--- src/rtl/light_sequence_controller.sv ---
// light_sequence_controller: push-button period control, blink tick, and
// GREEN -> RED -> BOTH colour schedule driving LEDG/LEDR.
// Optional feature: define LIGHT_PAUSE_EN to add a PAUSE input that freezes
// the tick/phase/mode/LED path while key handling keeps running.
module light_sequence_controller #(
  parameter int unsigned DEFAULT_PERIOD   = 25000000,
  parameter int unsigned STEP             = 12500000,
  parameter int unsigned MIN_PERIOD       = 12500000,
  parameter int unsigned MAX_PERIOD       = 250000000,
  parameter int unsigned TOGGLES_PER_MODE = 6,
  parameter int unsigned DEBOUNCE_CYCLES  = 500000
) (
  input  logic        CLOCK_50,
  input  logic        RESET,
  input  logic [2:0]  KEY,
`ifdef LIGHT_PAUSE_EN
  input  logic        PAUSE,
`endif
  output logic [31:0] PERIOD,
  output logic        TICK,
  output logic        PHASE,
  output logic [1:0]  MODE,
  output logic [7:0]  LEDG,
  output logic [9:0]  LEDR
);

  localparam int          NUM_KEYS   = 3;
  localparam int unsigned DB_W       = $clog2(DEBOUNCE_CYCLES + 1);
  localparam int unsigned TOG_W      = (TOGGLES_PER_MODE > 1) ? $clog2(TOGGLES_PER_MODE) : 1;
  localparam logic [DB_W-1:0]  DB_LAST  = DB_W'(DEBOUNCE_CYCLES - 1);
  localparam logic [TOG_W-1:0] TOG_LAST = TOG_W'(TOGGLES_PER_MODE - 1);
  localparam logic [31:0] P_DEF      = 32'(DEFAULT_PERIOD);
  localparam logic [31:0] P_STEP     = 32'(STEP);
  localparam logic [31:0] P_MIN      = 32'(MIN_PERIOD);
  localparam logic [31:0] P_MAX      = 32'(MAX_PERIOD);
  localparam logic [31:0] P_SLOW_LIM = 32'(MAX_PERIOD - STEP);
  localparam logic [31:0] P_FAST_LIM = 32'(MIN_PERIOD + STEP);

  typedef enum logic [1:0] {
    MODE_GREEN = 2'd0,
    MODE_RED   = 2'd1,
    MODE_BOTH  = 2'd2
  } mode_t;

  logic [2:0]      key_meta;
  logic [2:0]      key_sync;
  logic [2:0]      key_deb;
  logic [2:0]      key_deb_q;
  logic [DB_W-1:0] db_cnt [NUM_KEYS];
  logic [2:0]      press_c;
  logic            applied_c;
  logic            pause_c;
  logic            at_end_c;
  logic [31:0]     tick_cnt;
  logic [TOG_W-1:0] tog_cnt;
  mode_t           mode_q;

`ifdef LIGHT_PAUSE_EN
  assign pause_c = PAUSE;
`else
  assign pause_c = 1'b0;
`endif

  // Two-flop synchroniser, converting the active-low keys to active-high.
  always_ff @(posedge CLOCK_50) begin
    if (RESET) begin
      key_meta <= '0;
      key_sync <= '0;
    end else begin
      key_meta <= ~KEY;
      key_sync <= key_meta;
    end
  end

  // Per-key debounce: flip only after DEBOUNCE_CYCLES consecutive disagreeing cycles.
  always_ff @(posedge CLOCK_50) begin
    if (RESET) begin
      key_deb <= '0;
      for (int i = 0; i < NUM_KEYS; i++) db_cnt[i] <= '0;
    end else begin
      for (int i = 0; i < NUM_KEYS; i++) begin
        if (key_sync[i] == key_deb[i]) begin
          db_cnt[i] <= '0;
        end else if (db_cnt[i] == DB_LAST) begin
          db_cnt[i]  <= '0;
          key_deb[i] <= key_sync[i];
        end else begin
          db_cnt[i] <= db_cnt[i] + DB_W'(1);
        end
      end
    end
  end

  // Delayed debounced level for press (rising) detection.
  always_ff @(posedge CLOCK_50) begin
    if (RESET) key_deb_q <= '0;
    else       key_deb_q <= key_deb;
  end

  assign press_c   = key_deb & ~key_deb_q;
  assign applied_c = |press_c;
  assign at_end_c  = (tick_cnt == PERIOD - 32'd1);

  // Period register: default beats faster beats slower, all saturating.
  always_ff @(posedge CLOCK_50) begin
    if (RESET) begin
      PERIOD <= P_DEF;
    end else if (press_c[2]) begin
      PERIOD <= P_DEF;
    end else if (press_c[1]) begin
      PERIOD <= (PERIOD >= P_FAST_LIM) ? PERIOD - P_STEP : P_MIN;
    end else if (press_c[0]) begin
      PERIOD <= (PERIOD <= P_SLOW_LIM) ? PERIOD + P_STEP : P_MAX;
    end
  end

  // Tick counter, phase and colour-mode schedule; a press restarts the period.
  always_ff @(posedge CLOCK_50) begin
    if (RESET) begin
      tick_cnt <= '0;
      TICK     <= 1'b0;
      PHASE    <= 1'b0;
      tog_cnt  <= '0;
      mode_q   <= MODE_GREEN;
    end else if (applied_c) begin
      tick_cnt <= '0;
      TICK     <= 1'b0;
    end else if (pause_c) begin
      TICK     <= 1'b0;
    end else if (at_end_c) begin
      tick_cnt <= '0;
      TICK     <= 1'b1;
      PHASE    <= ~PHASE;
      if (tog_cnt == TOG_LAST) begin
        tog_cnt <= '0;
        case (mode_q)
          MODE_GREEN: mode_q <= MODE_RED;
          MODE_RED:   mode_q <= MODE_BOTH;
          default:    mode_q <= MODE_GREEN;
        endcase
      end else begin
        tog_cnt <= tog_cnt + TOG_W'(1);
      end
    end else begin
      tick_cnt <= tick_cnt + 32'd1;
      TICK     <= 1'b0;
    end
  end

  assign MODE = mode_q;

  // LED drive from the current phase and mode, one cycle behind them.
  always_ff @(posedge CLOCK_50) begin
    if (RESET) begin
      LEDG <= '0;
      LEDR <= '0;
    end else if (!pause_c) begin
      LEDG <= (mode_q == MODE_GREEN || mode_q == MODE_BOTH) ? {8{PHASE}}  : 8'h00;
      LEDR <= (mode_q == MODE_RED   || mode_q == MODE_BOTH) ? {10{PHASE}} : 10'h000;
    end
  end

endmodule

--- config.mk ---
export PLATFORM = asap7
export DESIGN_NAME = light_sequence_controller
export DESIGN_NICKNAME = d
export VERILOG_FILES = /design/src/rtl/light_sequence_controller.sv
export SDC_FILE = /design/constraint.sdc
export NUM_CORES = 1
export LEC_CHECK = 0
export ABC_AREA = 1
export BUFFER_PORTS_ARGS = -buffer_cell BUFx2_ASAP7_75t_R
export CAP_MARGIN = 0
export CORE_UTILIZATION = 55
export CORNER = BC
export CTS_BUF_LIST = BUFx4_ASAP7_75t_R BUFx8_ASAP7_75t_R
export CTS_CLUSTER_SIZE = 16
export DETAILED_ROUTE_END_ITERATION = 10
export PLACE_DENSITY = 0.78
export SETUP_SLACK_MARGIN = 2.0
export SLEW_MARGIN = 20
export SYNTH_ARGS = -nofsm -noshare
export SYNTH_HDL_FRONTEND = slang
export SYNTH_SLANG_ARGS = --single-unit
--- constraint.sdc ---
# times in ps, capacitances in fF
create_clock -name CLOCK_50 -period 360 [get_ports CLOCK_50]
set_clock_uncertainty 15 [all_clocks]
set_input_delay 0 -clock CLOCK_50 [delete_from_list [all_inputs] [get_ports CLOCK_50]]
set_output_delay 0 -clock CLOCK_50 [all_outputs]
set_load 2 [all_outputs]
==> metrics.yaml, run 1 <==
status: "finished clean"
critPathBufInv: 3
setup_viol: 0
core_area_um2: 255
crit_chain: "NAND2x2 -> INVx8 -> NAND2x2 -> NOR2x2 -> NAND3x2 -> XNOR2x2 -> INVx1 -> NOR2x1 -> NAND3x1 -> OA21x2 -> BUFx3 -> AND3x4"
grt_pass1_vias: 9310
p_seq_share_pct: 51.7
p_leak_nw: 104
p_switching_w: 0.000286
grt_max_degree: 17
die_h_um: 18.0
path_delay_family: "simple AND/OR/NAND/NOR gates"
multi_input_area_um2: 87.5
routed_via_density: 6.93
cts_buffer_depth: 2
avgSynthCellArea_um2: 0.116
nets: 1303
cp.arrival_ps: 380
hp-class: "in -> reg"
ys_seq_area_share_pct: 28.2
switching_share_pct: 25.6
post_synth_instance_area_um2: 142
cts.htree.levels: 4
start_util_pct: 55.6
ant_nets: 0
tns_ps: 0
clockRootBuffer: "BUFx4"
rows: 59
worst_pin_slew_ps: 74.5
clkLatencyLatePin_ps: 59
fin_crit_sh_pct: 96.2
first_pass_iters: 2
p_per_area_nw_per_um2: 7250
synth.area.top_cells: "DFFHQNx1, NAND2x1, NOR2x1, XOR2x2, INVx1"
drv_slew: 0
cpMostUsedCell: "NAND2x2"
fmax_ghz: 2.89
hold_violations: 0
grt_pass1_wl_um: 4420
start_kind: "register"
path_clk_slew_ps: 15
placement.io_buffers: 53
fin_crit_ps: 346
overflow: 0
synth.most_common_cell: "INVx1"
cts_tree: "done"
ir_drop_mv: 4.46
grt_usage_pct: 10.5
drv_cap: 0
synth_cell_types: 41
vias: 9895
worstPathRequired_ps: 394
relSlewSlack_pct: 76.7
wl_um: 2790
drive_gt1_share_pct: 26.3
cp-end-kind: "register"
yosysTopAreaCell: "DFFHQNx1"
final_util_pct: 60.5
area_growth_pct: 8.86
hpwlAfterDp_um: 2180
seq_area_um2: 40.0
fp.dieW_um: 18.0
p_int_w: 0.000832
ys_async_sr_fraction_pct: 0
yosys_warnings: 1
rsz0062_at_grt: "no"
remaining_drc_errors: 0
power_frac_comb_pct: 2.6
synth-seq-cells: 137
wl_per_cell_um: 1.95
synth_common_cells: "INVx1, NAND2x1, DFFHQNx1, NOR2x1, AND3x1"
synthCells: 1220
pin_count: 59
path_max_fanout: 16
fillers: 1303
synthFlopType: "DFFHQNx1"
clockPowerShare_pct: 45.8
n_antenna_cell: 0
die_area_um2: 326
numCtsBuffers: 17
crit_slowest_cell: "DFFHQNx1"
path_class: "reg -> reg"
drt-initial-drc-count: 167
synth_top_area_share_pct: 28.2
cts.sink_count: 137
gp_congestion: 0.621
slowest_delay_ps: 48
[power groups by stage]
stage	Sequential [W]	Clock, W	Combinational [W]
4_1_cts	0.000578	0.000516	0.0000288
6_report	0.000577	0.000511	0.0000289
5_1_grt	0.000577	0.000533	0.0000304
3_5_place_dp	0.000597	0	0.0000225
2_1_floorplan	0.000597	0	0.0000213
3_3_place_gp	0.000597	0	0.0000222
[layout make-up]
class / instances / area share (%)
inverter: 209 / 6.05
clock inverter: 13 / 1.31
sequential: 137 / 25.9
tap: 118 / 2.23
multi-input combinational: 815 / 56.7
timing repair buffer: 113 / 5.66
clock buffer: 18 / 1.95
tie: 5 / 0.142
[final timing paths]
kind / from / end / slack, ps / cells past startpoint
max: PERIOD[6]$_SDFFE_PP1P_ / tick_cnt[5]$_SDFF_PP0_ / 14 / 12
min: KEY[0] / key_meta[0]$_SDFF_PP0_ / 11 / 9
max reg2reg: PERIOD[6]$_SDFFE_PP1P_ / tick_cnt[5]$_SDFF_PP0_ / 14 / 12
min reg2reg: key_meta[2]$_SDFF_PP0_ / key_sync[2]$_SDFF_PP0_ / 18 / 1
[state kept, by name, summed over array words and instances, names as in the netlist]
| register | flops |
|---|---|
| db_cnt | 57 |
| PHASE | 1 |
| key_deb | 3 |
| key_sync | 3 |
| LEDR | 1 |
| tog_cnt | 3 |
| tick_cnt | 32 |
| key_deb_q | 3 |
| key_meta | 3 |
| LEDG | 1 |
| PERIOD | 27 |
| TICK | 1 |
| MODE | 2 |
[timing repair]
item,CTS,global route
endpoints found under the hold margin,17,0
setup endpoints to repair,0,9
setup buffers,0,3
hold buffers,27,0
resized for setup,0,1
[cells by family (layout without fill, tap and decap cells)]
group	Yosys count	in the layout	share of synthesized area, %
other cells	1	5	0.0309
flops	137	137	28.2
compound gates	216	216	16.0
buf+inv	267	353	10.0
simple gates	523	523	37.1
xor+xnor	76	76	8.61
[cells in the final DEF (no fill, tap or decap), types with 2 or more instances in the layout]
| cell type | synthesis | routed |
|---|---|---|
| INVx1 | 202 | 202 |
| NAND2x1 | 149 | 149 |
| DFFHQNx1 | 137 | 136 |
| NOR2x1 | 128 | 128 |
| AND3x1 | 87 | 87 |
| AO21x1 | 82 | 82 |
| BUFx2 | 47 | 80 |
| XOR2x2 | 62 | 62 |
| AOI21x1 | 51 | 51 |
| OAI21x1 | 41 | 41 |
| AND2x2 | 40 | 40 |
| BUFx3 | 3 | 33 |
| OA21x2 | 30 | 30 |
| NAND3x1 | 22 | 22 |
| AND3x4 | 21 | 21 |
| OR4x1 | 16 | 16 |
| BUFx8 | 0 | 16 |
| XNOR2x2 | 14 | 14 |
| AND4x1 | 13 | 13 |
| NOR3x1 | 13 | 13 |
| AND5x1 | 8 | 8 |
| INVx2 | 6 | 7 |
| OR2x2 | 7 | 7 |
| NAND2x2 | 7 | 7 |
| TIELOx1 | 1 | 5 |
| NOR2x2 | 4 | 4 |
| INVx5 | 0 | 4 |
| OR5x1 | 3 | 3 |
| OAI22x1 | 3 | 3 |
| INVx8 | 1 | 2 |
| OA211x2 | 2 | 2 |
| AOI22x1 | 2 | 2 |
| AO221x1 | 2 | 2 |
| BUFx4 | 0 | 2 |
| CKINVDCx6p67 | 0 | 2 |
| INVx6 | 0 | 2 |
[worst reg2reg max path: stages, from the launching register on]
cell,delay (ps)
DFFHQNx1,48
NAND2x2,30
INVx8,12
NAND2x2,25
NOR2x2,28
NAND3x2,21
XNOR2x2,31
INVx1,12
NOR2x1,13
NAND3x1,21
OA21x2,24
BUFx3,28
AND3x4,29
[metal layers]
metal  up-vias  global-route usage (%)  routed length [um]
M7           -                       0                   0
M2        5346                    23.7                1060
M3         475                    22.3                1410
M6           0                       0                   0
M4          52                    2.71                 259
M1        4022                       -                   -
M5           0                    2.35                  57
[through the flow]
step | hold slack, ps | power (W) | cells | setup WS [ps] | instance area [um^2]
global placement | -8.18 | 0.000619 | 1367 | 15.3 | 147
finish | 11.4 | 0.00112 | 1428 | 13.5 | 154
floorplan | -19.8 | 0.000618 | 1224 | 32.0 | 142
detailed placement | -7.77 | 0.000619 | 1367 | 13.6 | 147
global route | 9.76 | 0.00114 | 1428 | 1.55 | 154
CTS | 6.20 | 0.00112 | 1425 | 14.5 | 154
(Power assumes the default switching activity.)
==> inputs of run 2 (changes only) <==
Settings changed: ABC_AREA 1 to not set, MAX_ROUTING_LAYER set to M5.
==> run 2 against run 1 <==
Net effect:
- core utilization increased by 0.75 points
- sequential share of layout area grew 4.4 points
- register-to-register slack improved by 3 ps
- flip-flop and latch count unchanged
- clock power rose by 3%
- synthesized cell count shrank 22%
- die area is 13% lower
- critical path depth fell by 4
- critical path type unchanged
==> metrics.yaml, run 2 <==
die_h_um: 16.8  # was 18.0 um
ant_nets: 0  # unchanged
path_max_fanout: 32  # was 16
cp-end-kind: "register"  # unchanged
synthFlopType: "DFFHQNx1"  # unchanged
cts_buffer_depth: 2  # unchanged
reg2reg_from: "PERIOD[9]$_SDFFE_PP0P_"  # was PERIOD[6]$_SDFFE_PP1P_
fmax_ghz: 2.91  # was 2.89 GHz
slowest_delay_ps: 61  # was 48 ps
relSlewSlack_pct: 65.9  # was 76.7%
gp_congestion: 0.670  # was 0.621
cts.htree.levels: 4  # unchanged
routed_via_density: 7.73  # was 6.93
rr_worst_depth: 8  # was 12
p_switching_w: 0.000282  # was 0.000286 W
rrSetupSlack_ps: 16  # was 14 ps
fin_crit_ps: 344  # was 346 ps
final_cell_mix: "DFFHQNx1, AND3x1, BUFx2"  # was INVx1, NAND2x1, DFFHQNx1
drt-initial-drc-count: 231  # was 167
top_register: "db_cnt"  # unchanged
first_pass_iters: 4  # was 2
holdPathEnd: "key_sync[1]$_SDFF_PP0_"  # was key_meta[0]$_SDFF_PP0_
synthCells: 956  # was 1220
cts_tree: "done"  # unchanged
pin_count: 59  # unchanged
numCtsBuffers: 17  # unchanged
core_area_um2: 215  # was 255 um^2
overflow: 0  # unchanged
clockPowerShare_pct: 46.6  # was 45.8%
path_class: "reg -> reg"  # unchanged
crit_chain: "AND5x1 -> AND4x1 -> AND3x1 -> NOR2x1 -> OR3x1 -> OR5x1 -> BUFx3 -> AND4x1"  # was NAND2x2 -> INVx8 -> NAND2x2 -> NOR2x2 -> NAND3x2 -> XNOR2x2 -> INVx1 -> NOR2x1 -> NAND3x1 -> OA21x2 -> BUFx3 -> AND3x4
cts.sink_count: 137  # unchanged
rsz0062_at_grt: "no"  # unchanged
p_int_w: 0.000848  # was 0.000832 W
cp.arrival_ps: 383  # was 380 ps
worstHoldStart: "RESET"  # was KEY[0]
wl_um: 2390  # was 2790 um
tns_ps: 0  # unchanged
p_seq_share_pct: 51.2  # was 51.7%
post_synth_instance_area_um2: 121  # was 142 um^2
synth.area.top_cells: "DFFHQNx1, AND3x1, NAND2x1, XNOR2x2, BUFx2"  # was DFFHQNx1, NAND2x1, NOR2x1, XOR2x2, INVx1
clockRootBuffer: "BUFx4"  # unchanged
synth_compound_area_share_pct: 17.0  # was 16.0%
path_clk_slew_ps: 15  # about the same
area_growth_pct: 9.08  # was 8.86%
final_common_cell: "DFFHQNx1"  # was INVx1
synth_top_area_share_pct: 33.1  # was 28.2%
placement.io_buffers: 53  # unchanged
ir_drop_mv: 3.68  # was 4.46 mV
synthAdderAreaFrac_pct: 0  # unchanged
synth.most_common_cell: "DFFHQNx1"  # was INVx1
grt_usage_pct: 13.4  # was 10.5%
grt_pass1_vias: 7938  # was 9310
avgSynthCellArea_um2: 0.126  # was 0.116 um^2
start_kind: "register"  # unchanged
synthSimpleGateAreaFrac_pct: 33.1  # was 37.1%
synth-seq-cells: 137  # unchanged
setup_viol: 0  # unchanged
largest_register_ff_count: 57  # unchanged
hpwlAfterDp_um: 1700  # was 2180 um
synth_xor_area_share_pct: 9.69  # was 8.61%
status: "finished clean"  # unchanged
p_leak_nw: 90.1  # was 104 nW
power_frac_comb_pct: 2.2  # was 2.6%
wl_per_cell_um: 2.13  # was 1.95 um
fin_crit_sh_pct: 95.5  # was 96.2%
fp.dieW_um: 16.8  # was 18.0 um
final_cells: 1124  # was 1428
vias: 8694  # was 9895
place_inst: 1066  # was 1367
r2r-end: "tick_cnt[4]$_SDFF_PP0_"  # was tick_cnt[5]$_SDFF_PP0_
top_regs: "db_cnt: 57 flops, tick_cnt: 32 flops, PERIOD: 27 flops"  # unchanged
ys_seq_area_share_pct: 33.1  # was 28.2%
worstPathRequired_ps: 399  # was 394 ps
yosys_warnings: 1  # unchanged
remaining_drc_errors: 0  # unchanged
yosysTopAreaCell: "DFFHQNx1"  # unchanged
drive_gt1_share_pct: 33.0  # was 26.3%
switching_share_pct: 24.9  # was 25.6%
grt_pass1_wl_um: 3840  # was 4420 um
nets: 1008  # was 1303
hold_violations: 0  # unchanged
crit_slowest_cell: "AND4x1"  # was DFFHQNx1
start_util_pct: 56.2  # was 55.6%
worst_pin_slew_ps: 109  # was 74.5 ps
final_util_pct: 61.3  # was 60.5%
clkLatencyLatePin_ps: 59  # about the same
fillers: 1094  # was 1303
ys_async_sr_fraction_pct: 0  # unchanged
hp-class: "in -> reg"  # unchanged
p_per_area_nw_per_um2: 8580  # was 7250 nW/um^2
hold_depth: 6  # was 9
grt_max_degree: 33  # was 17
n_antenna_cell: 0  # unchanged
cpMostUsedCell: "AND4x1"  # was NAND2x2
rows: 54  # was 59
drv_slew: 0  # unchanged
synth_common_cells: "DFFHQNx1, AND3x1, NAND2x1, BUFx2, INVx1"  # was INVx1, NAND2x1, DFFHQNx1, NOR2x1, AND3x1
synth_cell_types: 38  # was 41
die_area_um2: 283  # was 326 um^2
drv_cap: 0  # unchanged
postCtsSetupBuffers: 0  # unchanged
synth_comb_area_leader: "simple AND/OR/NAND/NOR gates"  # unchanged
[run 2: per-stage QoR]
step	total power, W	worst slack, ps	hold slack, ps	cell area (um^2)
after floorplan	0.000616	31.8	-19.8	121
after global placement	0.000617	27.1	-8.13	124
after detailed placement	0.000617	24.8	-7.91	124
after CTS	0.00113	24.8	7.23	132
after global routing	0.00116	11.3	7.96	132
final	0.00113	16.2	7.90	132
[run 2: cell type report]
class	count	area (um^2)	share of cell area (%)
timing repair buffer	105	8.03	6.10
inverter	59	2.58	1.96
clock buffer	19	3.25	2.47
tap	108	3.15	2.39
clock inverter	13	2.38	1.80
tie	5	0.219	0.166
sequential	137	39.9	30.3
multi-input combinational	678	72.2	54.8
[run 2: power groups by stage]
stage | logic, W | registers (W) | clock network (W)
finish | 0.0000252 | 0.000579 | 0.000526
global route | 0.0000264 | 0.000578 | 0.000551
CTS | 0.0000250 | 0.000579 | 0.000531
detailed placement | 0.0000190 | 0.000598 | 0
global placement | 0.0000190 | 0.000598 | 0
floorplan | 0.0000185 | 0.000598 | 0
[run 2: worst max-delay path by stage]
stage	slack, ps	endpoint	from
2_1_floorplan	32	tick_cnt[31]$_SDFF_PP0_	tick_cnt[0]$_SDFF_PP0_
4_1_cts	25	tog_cnt[2]$_SDFFE_PP0P_	PERIOD[7]$_SDFFE_PP0P_
5_1_grt	11	tick_cnt[2]$_SDFF_PP0_	PERIOD[9]$_SDFFE_PP0P_
6_report	16	tick_cnt[4]$_SDFF_PP0_	PERIOD[9]$_SDFFE_PP0P_
3_3_place_gp	27	tick_cnt[3]$_SDFF_PP0_	PERIOD[9]$_SDFFE_PP0P_
3_5_place_dp	25	tick_cnt[2]$_SDFF_PP0_	PERIOD[9]$_SDFFE_PP0P_
[run 2: metal layers]
layer | up-vias | wire length [um] | GRT usage, %
M1 | 3473 | - | -
M2 | 4709 | 939 | 24.1
M3 | 447 | 1200 | 20.8
M4 | 65 | 204 | 3.02
M5 | 0 | 46 | 2.09
M6 | 0 | 0 | -
M7 | - | 0 | -
[run 2: kinds of logic (layout without fill, tap and decap cells)]
logic type / Yosys count / after routing
AO/OA/AOI/OAI: 182 / 182
buffers and inverters: 140 / 196
flip-flops: 137 / 137
AND/OR/NAND/NOR: 423 / 423
other: 1 / 5
XOR/XNOR: 73 / 73
[run 2: worst max-delay path, delay by kind of cell, from the launching register on]
kind          cells  cell delay [ps]
flops             1               40
buf+inv           1               29
simple gates      7              241
[run 2: timing repair]
item                      in CTS  in global routing
resized for setup              0                  0
hold endpoints to repair      22                  0
hold buffers                  26                  0
==> inputs of run 3 (changes only) <==
Settings changed: ABC_AREA set to 1, CTS_BUF_LIST BUFx4_ASAP7_75t_R BUFx8_ASAP7_75t_R to BUFx8_ASAP7_75t_R.
==> run 3 against run 2 <==
Net effect:
- clock-buffer cell count unchanged
- die area increased by 15%
- fmax increased by 0.46%
- largest power group unchanged
- highest routed layer unchanged
- clock power increased by 2%
- sequential share of layout area decreased by 4.4 points
- setup slack improved by 1.6 ps
- critical endpoint is now tick_cnt[11]$_SDFF_PP0_
==> metrics.yaml, run 3 (synthesized netlist as in run 1, its figures left out) <==
status: "finished clean"  # unchanged
grt_usage_pct: 13.5  # was 13.4%
p_leak_nw: 104  # was 90.1 nW
fin_crit_ps: 342  # was 344 ps
fp.dieW_um: 18.0  # was 16.8 um
start_util_pct: 55.6  # was 56.2%
clockRootBuffer: "BUFx8"  # was BUFx4
relSlewSlack_pct: 77.5  # was 65.9%
critPathBufInv: 2  # was 1
cp-end-kind: "register"  # unchanged
die_h_um: 18.0  # was 16.8 um
rows: 59  # was 54
power_frac_comb_pct: 2.4  # was 2.2%
remaining_drc_errors: 0  # unchanged
cts.sink_count: 137  # unchanged
wl_m4_um: 264  # was 204 um
hp-class: "in -> reg"  # unchanged
cp.arrival_ps: 366  # was 383 ps
top_register: "db_cnt"  # unchanged
fillers: 1352  # was 1094
rr_worst_depth: 12  # was 8
p_seq_share_pct: 50.6  # was 51.2%
cts_tree: "done"  # unchanged
start_kind: "register"  # unchanged
crit_slowest_cell: "DFFHQNx2"  # was AND4x1
numCtsBuffers: 17  # unchanged
worstHoldStart: "RESET"  # unchanged
rsz0062_at_grt: "no"  # unchanged
p_int_w: 0.000854  # was 0.000848 W
drt-initial-drc-count: 181  # was 231
ant_nets: 0  # unchanged
largest_register_ff_count: 57  # unchanged
drv_slew: 0  # unchanged
placement.io_buffers: 53  # unchanged
worst_pin_slew_ps: 71.9  # was 109 ps
routed_via_density: 6.96  # was 7.73
slowest_delay_ps: 54  # was 61 ps
rrSetupSlack_ps: 18  # was 16 ps
cts_buffer_depth: 2  # unchanged
clkLatencyLatePin_ps: 50  # was 59 ps
p_per_area_nw_per_um2: 7410  # was 8580 nW/um^2
crit_chain: "NAND2x1 -> NOR2x2 -> NAND2x2 -> NOR2x2 -> NAND3x2 -> XNOR2x2 -> INVx1 -> NOR2x1 -> NAND3x1 -> OA21x2 -> BUFx3 -> AND3x4"  # was AND5x1 -> AND4x1 -> AND3x1 -> NOR2x1 -> OR3x1 -> OR5x1 -> BUFx3 -> AND4x1
drv_cap: 0  # unchanged
multi_input_area_um2: 87.5  # was 72.2 um^2
grt_pass1_vias: 9261  # was 7938
switching_share_pct: 25.1  # was 24.9%
cpMostUsedCell: "NOR2x2"  # was AND4x1
worstPathRequired_ps: 384  # was 399 ps
pin_count: 59  # unchanged
fmax_ghz: 2.92  # was 2.91 GHz
final_cell_mix: "INVx1, NAND2x1, DFFHQNx1"  # was DFFHQNx1, AND3x1, BUFx2
cts.htree.levels: 4  # unchanged
path_delay_family: "simple AND/OR/NAND/NOR gates"  # unchanged
first_pass_iters: 4  # unchanged
wl_um: 2750  # was 2390 um
path_clk_slew_ps: 14  # was 15 ps
drive_gt1_share_pct: 25.8  # was 33.0%
clockPowerShare_pct: 46.9  # was 46.6%
postCtsSetupBuffers: 0  # unchanged
final_util_pct: 60.4  # was 61.3%
final_common_cell: "INVx1"  # was DFFHQNx1
setup_viol: 0  # unchanged
gp_congestion: 0.693  # was 0.670
wl_m2_um: 1050  # was 939 um
hold_violations: 0  # unchanged
area_growth_pct: 8.68  # was 9.08%
reg2reg_from: "PERIOD[9]$_SDFFE_PP0P_"  # unchanged
top_regs: "db_cnt: 57 flops, tick_cnt: 32 flops, PERIOD: 27 flops"  # unchanged
total_power_w: 0.00114  # was 0.00113 W
die_area_um2: 326  # was 283 um^2
wl_per_cell_um: 1.93  # was 2.13 um
overflow: 0  # unchanged
vias: 9899  # was 8694
seq_area_um2: 40.0  # was 39.9 um^2
path_max_fanout: 16  # was 32
n_antenna_cell: 0  # unchanged
nets: 1296  # was 1008
grt_max_degree: 17  # was 33
hpwlAfterDp_um: 2180  # was 1700 um
holdPathEnd: "LEDG[0]$_SDFF_PP0_"  # was key_sync[1]$_SDFF_PP0_
path_class: "reg -> reg"  # unchanged
p_switching_w: 0.000286  # was 0.000282 W
routed-wl-m3_um: 1380  # was 1200 um
ir_drop_mv: 3.30  # was 3.68 mV
core_area_um2: 255  # was 215 um^2
hold_depth: 6  # unchanged
tns_ps: 0  # unchanged
fin_crit_sh_pct: 95.1  # was 95.5%
r2r-end: "tick_cnt[11]$_SDFF_PP0_"  # was tick_cnt[4]$_SDFF_PP0_
grt_pass1_wl_um: 4380  # was 3840 um
run 3: timing repair:
action                                 CTS  global route
resized for setup                        0             1
hold buffers                            23             0
endpoints found under the hold margin   15             0
setup endpoints to repair                0             2
run 3: worst max-delay path by stage:
| stage | startpoint | endpoint | cells past startpoint |
|---|---|---|---|
| 2_1_floorplan | PERIOD[5]$_SDFFE_PP0P_ | tick_cnt[22]$_SDFF_PP0_ | 12 |
| 3_3_place_gp | PERIOD[9]$_SDFFE_PP0P_ | tick_cnt[8]$_SDFF_PP0_ | 12 |
| 3_5_place_dp | PERIOD[9]$_SDFFE_PP0P_ | tick_cnt[8]$_SDFF_PP0_ | 12 |
| 4_1_cts | PERIOD[9]$_SDFFE_PP0P_ | tick_cnt[11]$_SDFF_PP0_ | 12 |
| 5_1_grt | PERIOD[6]$_SDFFE_PP1P_ | tick_cnt[5]$_SDFF_PP0_ | 12 |
| 6_report | PERIOD[9]$_SDFFE_PP0P_ | tick_cnt[11]$_SDFF_PP0_ | 12 |
run 3: routing by layer:
layer  global-route usage, %  part of all wire [%]  up-vias
M1                         -                     -     4009
M2                      23.6                    38     5316
M3                      21.9                    50      507
M4                      2.82                   9.6       67
M5                      2.18                   2.0        0
M6                         -                     0        0
M7                         -                     0        -
run 3: worst min-delay path, stage by stage:
cell and delay [ps]:
BUFx2 10, BUFx2 12, BUFx2 11, BUFx2 14, INVx1 19, AND3x1 18
run 3: power by group through the flow:
stage	clock network, W	logic [W]	registers (W)
final	0.000535	0.0000277	0.000577
after global routing	0.000557	0.0000291	0.000577
after detailed placement	0	0.0000224	0.000597
after floorplan	0	0.0000213	0.000597
after global placement	0	0.0000223	0.000597
after CTS	0.000538	0.0000277	0.000578
run 3: cell type report:
class                      count  share of cell area [%]
tie                            5                   0.142
multi-input combinational    815                    56.8
clock buffer                  19                    2.16
inverter                     209                    6.06
sequential                   137                    26.0
tap                          118                    2.24
clock inverter                13                    1.30
timing repair buffer         106                    5.31
run 3: through the flow:
stage | std cells | hold WS (ps) | instance area [um^2] | setup WS, ps
floorplan | 1224 | -19.8 | 142 | 32.0
global placement | 1367 | -8.18 | 147 | 15.4
detailed placement | 1367 | -7.98 | 147 | 12.9
CTS | 1422 | 6.21 | 154 | 15.6
global route | 1422 | 7.72 | 154 | 5.35
finish | 1422 | 9.35 | 154 | 17.7
